===== src/rtl/boot_overlay_ctrl.sv =====
// Boot ROM overlay controller: maps the boot pROM over one 256-byte CPU window
// until software disables it, forwards all other accesses to the external bus.
module boot_overlay_ctrl #(
  parameter logic [15:0] BOOT_DIS_ADDR = 16'hFF50,
  parameter logic [7:0]  OVL_HI        = 8'h00
) (
  input  logic        clk,
  input  logic        reset,
  input  logic [15:0] cpu_addr,
  input  logic        cpu_rd,
  input  logic        cpu_wr,
  input  logic [7:0]  cpu_wdata,
  output logic [7:0]  cpu_rdata,
  output logic        cpu_ready,
  output logic        ext_req,
  output logic        ext_we,
  output logic [15:0] ext_addr,
  output logic [7:0]  ext_wdata,
  input  logic [7:0]  ext_rdata,
  input  logic        ext_ack,
  output logic        rom_ce,
  output logic        rom_oce,
  output logic        rom_reset,
  output logic [7:0]  rom_ad,
  input  logic [7:0]  rom_dout,
  input  logic        dbg_req,
  input  logic [7:0]  dbg_addr,
  output logic [7:0]  dbg_rdata,
  output logic        dbg_valid,
  output logic        boot_active
);

  localparam logic [1:0] IDLE   = 2'd0;
  localparam logic [1:0] ROM_RD = 2'd1;
  localparam logic [1:0] EXT    = 2'd2;
  localparam logic [1:0] DONE   = 2'd3;

  logic [1:0] state;
  logic       dbg_txn;
  logic       ext_rd;
  logic       cpu_req;
  logic       ovl_hit;
  logic       boot_dis_wr;

  assign rom_oce   = 1'b1;
  assign rom_reset = reset;

  // A simultaneous rd+wr is a write, and writes never reach the ROM.
  assign cpu_req     = cpu_rd | cpu_wr;
  assign ovl_hit     = cpu_rd & ~cpu_wr & boot_active & (cpu_addr[15:8] == OVL_HI);
  assign boot_dis_wr = cpu_wr & (cpu_addr == BOOT_DIS_ADDR) & cpu_wdata[0];

  // The pROM is addressed combinationally in the issuing IDLE cycle so its
  // one-cycle latency lands the byte in ROM_RD.
  always_comb begin
    rom_ce = 1'b0;
    rom_ad = cpu_addr[7:0];
    if ((state == IDLE) && !reset) begin
      if (ovl_hit) begin
        rom_ce = 1'b1;
      end else if (!cpu_req && dbg_req) begin
        rom_ce = 1'b1;
        rom_ad = dbg_addr;
      end
    end
  end

  always_ff @(posedge clk) begin
    if (reset) begin
      state       <= IDLE;
      boot_active <= 1'b1;
      cpu_ready   <= 1'b0;
      dbg_valid   <= 1'b0;
      ext_req     <= 1'b0;
      ext_we      <= 1'b0;
      cpu_rdata   <= 8'h00;
      dbg_rdata   <= 8'h00;
      ext_addr    <= 16'h0000;
      ext_wdata   <= 8'h00;
      dbg_txn     <= 1'b0;
      ext_rd      <= 1'b0;
    end else begin
      cpu_ready <= 1'b0;
      dbg_valid <= 1'b0;
      case (state)
        IDLE: begin
          if (ovl_hit) begin
            dbg_txn <= 1'b0;
            state   <= ROM_RD;
          end else if (cpu_req) begin
            ext_req   <= 1'b1;
            ext_we    <= cpu_wr;
            ext_addr  <= cpu_addr;
            ext_wdata <= cpu_wdata;
            ext_rd    <= ~cpu_wr;
            dbg_txn   <= 1'b0;
            state     <= EXT;
            // The overlay can only be switched off, never back on, until reset.
            if (boot_dis_wr) begin
              boot_active <= 1'b0;
            end
          end else if (dbg_req) begin
            dbg_txn <= 1'b1;
            state   <= ROM_RD;
          end
        end
        ROM_RD: begin
          if (dbg_txn) begin
            dbg_rdata <= rom_dout;
            dbg_valid <= 1'b1;
          end else begin
            cpu_rdata <= rom_dout;
            cpu_ready <= 1'b1;
          end
          state <= DONE;
        end
        EXT: begin
          if (ext_ack) begin
            ext_req   <= 1'b0;
            ext_we    <= 1'b0;
            cpu_ready <= 1'b1;
            if (ext_rd) begin
              cpu_rdata <= ext_rdata;
            end
            state <= DONE;
          end
        end
        default: begin
          state <= IDLE;
        end
      endcase
    end
  end

endmodule


===== config.mk =====
export PLATFORM = asap7
export DESIGN_NAME = boot_overlay_ctrl
export DESIGN_NICKNAME = d
export VERILOG_FILES = /design/src/rtl/boot_overlay_ctrl.sv
export SDC_FILE = /design/constraint.sdc
export NUM_CORES = 1
export LEC_CHECK = 0
export ABC_AREA = 1
export ABC_CLOCK_PERIOD_IN_PS = 560
export BUFFER_PORTS_ARGS = -buffer_cell BUFx2_ASAP7_75t_R
export CORE_UTILIZATION = 56
export CORNER = WC
export CTS_CLUSTER_DIAMETER = 10
export DETAILED_ROUTE_END_ITERATION = 6
export GPL_TIMING_DRIVEN = 0
export HOLD_SLACK_MARGIN = 10.0
export PLACE_DENSITY = 0.88
export RECOVER_POWER = 25
export SYNTH_ARGS = -nofsm -noshare
export SYNTH_HDL_FRONTEND = slang
export SYNTH_SLANG_ARGS = --single-unit

===== constraint.sdc =====
# times in ps, capacitances in fF
create_clock -name clk -period 560 [get_ports clk]
set_input_delay 56 -clock clk [delete_from_list [all_inputs] [get_ports clk]]
set_output_delay 56 -clock clk [all_outputs]
set_load 0.5 [all_outputs]

-- Word level (Yosys, flattened, before mapping)
Cells that the tools add are included.
- register bits after elaboration: 49
- input port bits: 54
- output and inout port bits: 56
- equality and inequality tests: 9
- muxes and demuxes: 29
- bitwise logic cells: 9
- reduce and logical (&&, ||, !) cells: 17
- operators with widths (kind ; number):
    8-bit two-way mux ; 6
    16-bit == test, second input constant ; 1
    8-bit one-hot mux with 2 select lines ; 1
    1-bit two-way mux ; 14
    4-bit AND reduction ; 3
    2-bit != test, second input constant ; 5
    8-bit logical NOT ; 1
    2-bit two-way mux ; 4
    1-bit one-hot mux with 2 select lines ; 3
    2-bit one-hot mux with 3 select lines ; 1
    2-bit AND reduction ; 3
    1-bit AND ; 5
    4-bit != test, second input constant ; 1
    2-bit nonzero test ; 2
    1-bit NOT ; 3
    3-bit AND reduction ; 1
    3-bit nonzero test ; 1
    2-bit by 1-bit == test with 1-bit output, second input constant ; 1
    2-bit == test, second input constant ; 1
    1-bit logical AND ; 2
    1-bit logical NOT ; 2
    2-bit logical NOT ; 1
    2-bit OR reduction ; 1
    1-bit OR ; 1

-- Depth between registers and ports, before layout
- depth after elaboration: 6
- mapped depth: 9

-- Worst setup path before layout
OpenSTA, ideal clock, no wires.
- path type: register to output
- start point: reg state[1]
- end point: out rom_ad[6]
- data arrival time: 318.5 ps
- slack: 185.5 ps
- stages on the path, launching flop included: 8
- path buffers: 2
- cell sequence: DFFHQNx1 -> NAND2x2 -> NOR2x1 -> AND3x1 -> BUFx3 -> BUFx6f -> NOR2x1 -> AO21x1
- word-level cells in the longest chain between the ends: 3
- RTL lines (item ; RTL line ; source):
    start: declaration ; 38 ; logic [1:0] state;
    start signal: assignment ; 70 ; state <= IDLE;
    start signal: assignment ; 89 ; state <= ROM_RD;
    start signal: assignment ; 97 ; state <= EXT;
    2-bit logical NOT ; 58 ; if ((state == IDLE) && !reset) begin
    1-bit logical AND ; 58 ;
    8-bit two-way mux ; 58 ;
    end: declaration ; 24 ; output logic [7:0] rom_ad,
No other way between the ends.

-- Final worst setup path
Same ends and word-level chain as after synthesis.

==> reports/qor.txt <==
====================================================================================================
Status                                                                                     completed
# DRC                                                                                              0
First-pass GRT wire length                                                                   1400 um
Synthesized area per cell                                                                  0.116 um2
Path type of the worst min-delay path                                                      in -> reg
Area growth from synthesis to final layout                                                     29.4%
Commonest cells in the netlist                                                          71 x INVx1, 71 x NAND2x1, 49 x DFFHQNx1
Number of cells on the worst hold path                                                             3
Core Region                                                                                 71.4 um2
Master cell of the clock root buffer                                                           BUFx2
Part of the power in combinational logic                                                       39.7%
Sequential fraction of the synthesis area                                                      34.8%
Worst hold path endpoint                                                                      ext_we
Data arrival time of the critical path                                                        469 ps
Detail Route Antenna Nets                                                                          0
Dominant cells by area after synthesis                                                  DFFHQNx1 35%, NAND2x1 15%, AOI21x1 11%, INVx1 7.6%, NOR2x1 4.3%
Reg-to-reg endpoint                                                                     cpu_rdata[5]
Crit share post-route                                                                          93.8%
# nets final                                                                                     549
Worst-Margin Slew                                                                            98.9 ps
Kind of critical path                                                                     reg -> out
Number of resized instances in the post-cts repair step                                            0
Vias in the first global route                                                                  3236
Total Routing Usage GR                                                                         9.75%
Number of search-and-repair iterations in the first detailed-routing pass                          3
Maximum VDD drop                                                                           0.00144 V
Inserted Clock Buffers                                                                             5
RD Place Congestion                                                                            0.538
Largest net degree at the start of global routing                                                 14
Top-Level Pins                                                                                   110
Switching power                                                                            0.0765 mW
Fmax                                                                                        1.90 GHz
Post-Synthesis Net Count                                                                         409
Type of origin of the critical path                                                         register
Core Rows                                                                                         31
Total inserted antenna cells                                                                       0
Unique masters post-synth                                                                         28
CTS Buffer Depth                                                                                   2
Internal power consumption                                                                  0.152 mW
Worst R2R Setup Slack                                                                         167 ps
WL/cell                                                                                      1.51 um
Vertical die dimension                                                                       10.6 um
Power per Cell Area                                                                      4310 nW/um2
Cell area after technology mapping                                                          41.0 um2
Startpoint of the worst register-to-register path                                           state[1]
FFs w/ async S/R, synth                                                                           0%
Mean number of vias per cell                                                                    5.77
Critical Path RT                                                                              504 ps
Detailed-route wire length                                                                    840 um
Kind of end point of the critical path                                                   output port
Placed instance area                                                                        50.7 um2
Final setup violation count                                                                        0
Maximum net fanout on the critical path                                                           10
Syn. warnings                                                                                      1
Count of cells along the worst register-to-register path                                           7
Fraction of final layout cells sized beyond drive strength 1                                   40.3%
Total gr overflow                                                                                  0
Count of maximum capacitance violations                                                            0
Die Span X                                                                                   10.6 um
Number of endpoints with negative hold slack in the final report                                   0
Post-layout minimum cycle time                                                                525 ps
Clock tree from TritonCTS                                                                      built
Skew-Pair Late Insertion Delay                                                                 83 ps
CTS HTree Levels                                                                                   2
Leading register cell type out of synthesis                                                 DFFHQNx1
Portion of synthesized cell area occupied by the leading cell type                             34.8%
Register bit count reported by yosys                                                              49
Biggest area consumer among synthesized cells                                               DFFHQNx1
Hold path startpoint                                                                          cpu_wr
Final max-slew violation count                                                                     0
Starting density of the core                                                                   57.5%
Iteration-0 DRC count of the detailed router                                                      46
Num Clock Sinks                                                                                   49
Total Power                                                                                 0.229 mW
Worst slew margin                                                                              69.1%
Floorplan die area                                                                           111 um2
HPWL Detailed                                                                                 660 um
Final sum of negative setup slack                                                               0 ps
Post-route cell area                                                                        53.1 um2
Clock network fraction of design power                                                         16.2%
Sequential share of power                                                                      44.1%
Worst clock skew                                                                             7.68 ps
Number of instances in the synthesized netlist                                                   355
Lkg Pwr                                                                                       661 nW
Sw frac                                                                                        33.4%
Buffers added on ports                                                                           108
Via count of the routed design                                                                  3207
Clock-pin slew reported for the worst setup and hold paths after clock tree synthesis          62 ps
Setup repair after global routing missed its margin                                            false
====================================================================================================
==> critical path: stages, from the launching register on <==
cell and delay, ps:
DFFHQNx1 128, NAND2x2 29, NOR2x1 24, AND3x1 39
BUFx3 44, BUFx6f 40, NOR2x1 16, AO21x1 34
BUFx2 29
==> registers in the layout, summed over array words and instances (netlist names), 2 cells and up <==
signal     cells
ext_wdata      8
ext_addr      16
cpu_rdata      8
state          2
dbg_rdata      8
==> cells in the final DEF, fill, tap and decap left out, types with 8 or more instances in the layout <==
cell type,synthesis,layout
AND3x1,10,10
AO21x1,18,18
AOI21x1,37,37
BUFx2,14,152
BUFx6f,8,8
DFFHQNx1,49,49
INVx1,71,71
NAND2x1,71,71
NOR2x1,20,20
NOR2x2,9,9
OA211x2,9,9
OAI21x1,10,10
==> metal layers <==
layer	global-route usage, %	vias to the layer above	wire length (um)
M1	-	1343	-
M2	19.3	1599	284
M3	19.1	213	388
M4	5.99	52	121
M5	3.38	0	45
M6	0	0	0
M7	0	-	0
==> worst max-delay path by stage <==
stage	from	endpoint	slack (ps)
finish	state[1]	rom_ad[6]	35
global route	state[1]	rom_ad[6]	15
CTS	state[1]	rom_ad[6]	35
detailed placement	state[1]	rom_ad[6]	140
global placement	state[1]	rom_ad[6]	143
floorplan	state[1]	rom_ad[6]	186
==> kinds of logic after synthesis <==
kind of cell | after synthesis | synth area share, %
other | 1 | 0.107
and+or+nand+nor | 126 | 29.3
DFF | 49 | 34.8
buffers and inverters | 103 | 15.5
AOI/OAI and AO/OA | 76 | 20.3
==> cell type report <==
type                       count  area [um2]
tie                            1      0.0437
clock buffer                   6       0.569
sequential                    49        14.3
buffer                        30        3.11
inverter                      73        3.25
fill                         356        18.3
multi-input combinational    202        20.3
tap                           62        1.81
timing repair buffer         133        9.70
==> through the flow <==
| step | setup slack [ps] | cells | hold slack [ps] | utilization, % |
|---|---|---|---|---|
| 2_1_floorplan | 186 | 355 | 70.2 | - |
| 3_3_place_gp | 143 | 525 | 97.8 | 71.0 |
| 3_5_place_dp | 140 | 525 | 98.9 | 71.0 |
| 4_1_cts | 34.7 | 556 | 13.1 | 74.4 |
| 5_1_grt | 15.4 | 556 | 11.1 | 74.4 |
| 6_report | 34.6 | 556 | 14.9 | 74.4 |
==> timing repair <==
item,CTS,global route
endpoints found under the hold margin,25,0
hold buffers,25,0
setup buffers,0,0
==> power by group through the flow <==
stage | combinational, mW | clock [mW] | sequential (mW)
after floorplan | 0.0657 | 0 | 0.104
after global placement | 0.0876 | 0 | 0.104
after detailed placement | 0.0887 | 0 | 0.105
after CTS | 0.0913 | 0.0374 | 0.101
after global routing | 0.0956 | 0.0397 | 0.102
final | 0.0908 | 0.0370 | 0.101
Power figures use the tool's default switching activity.
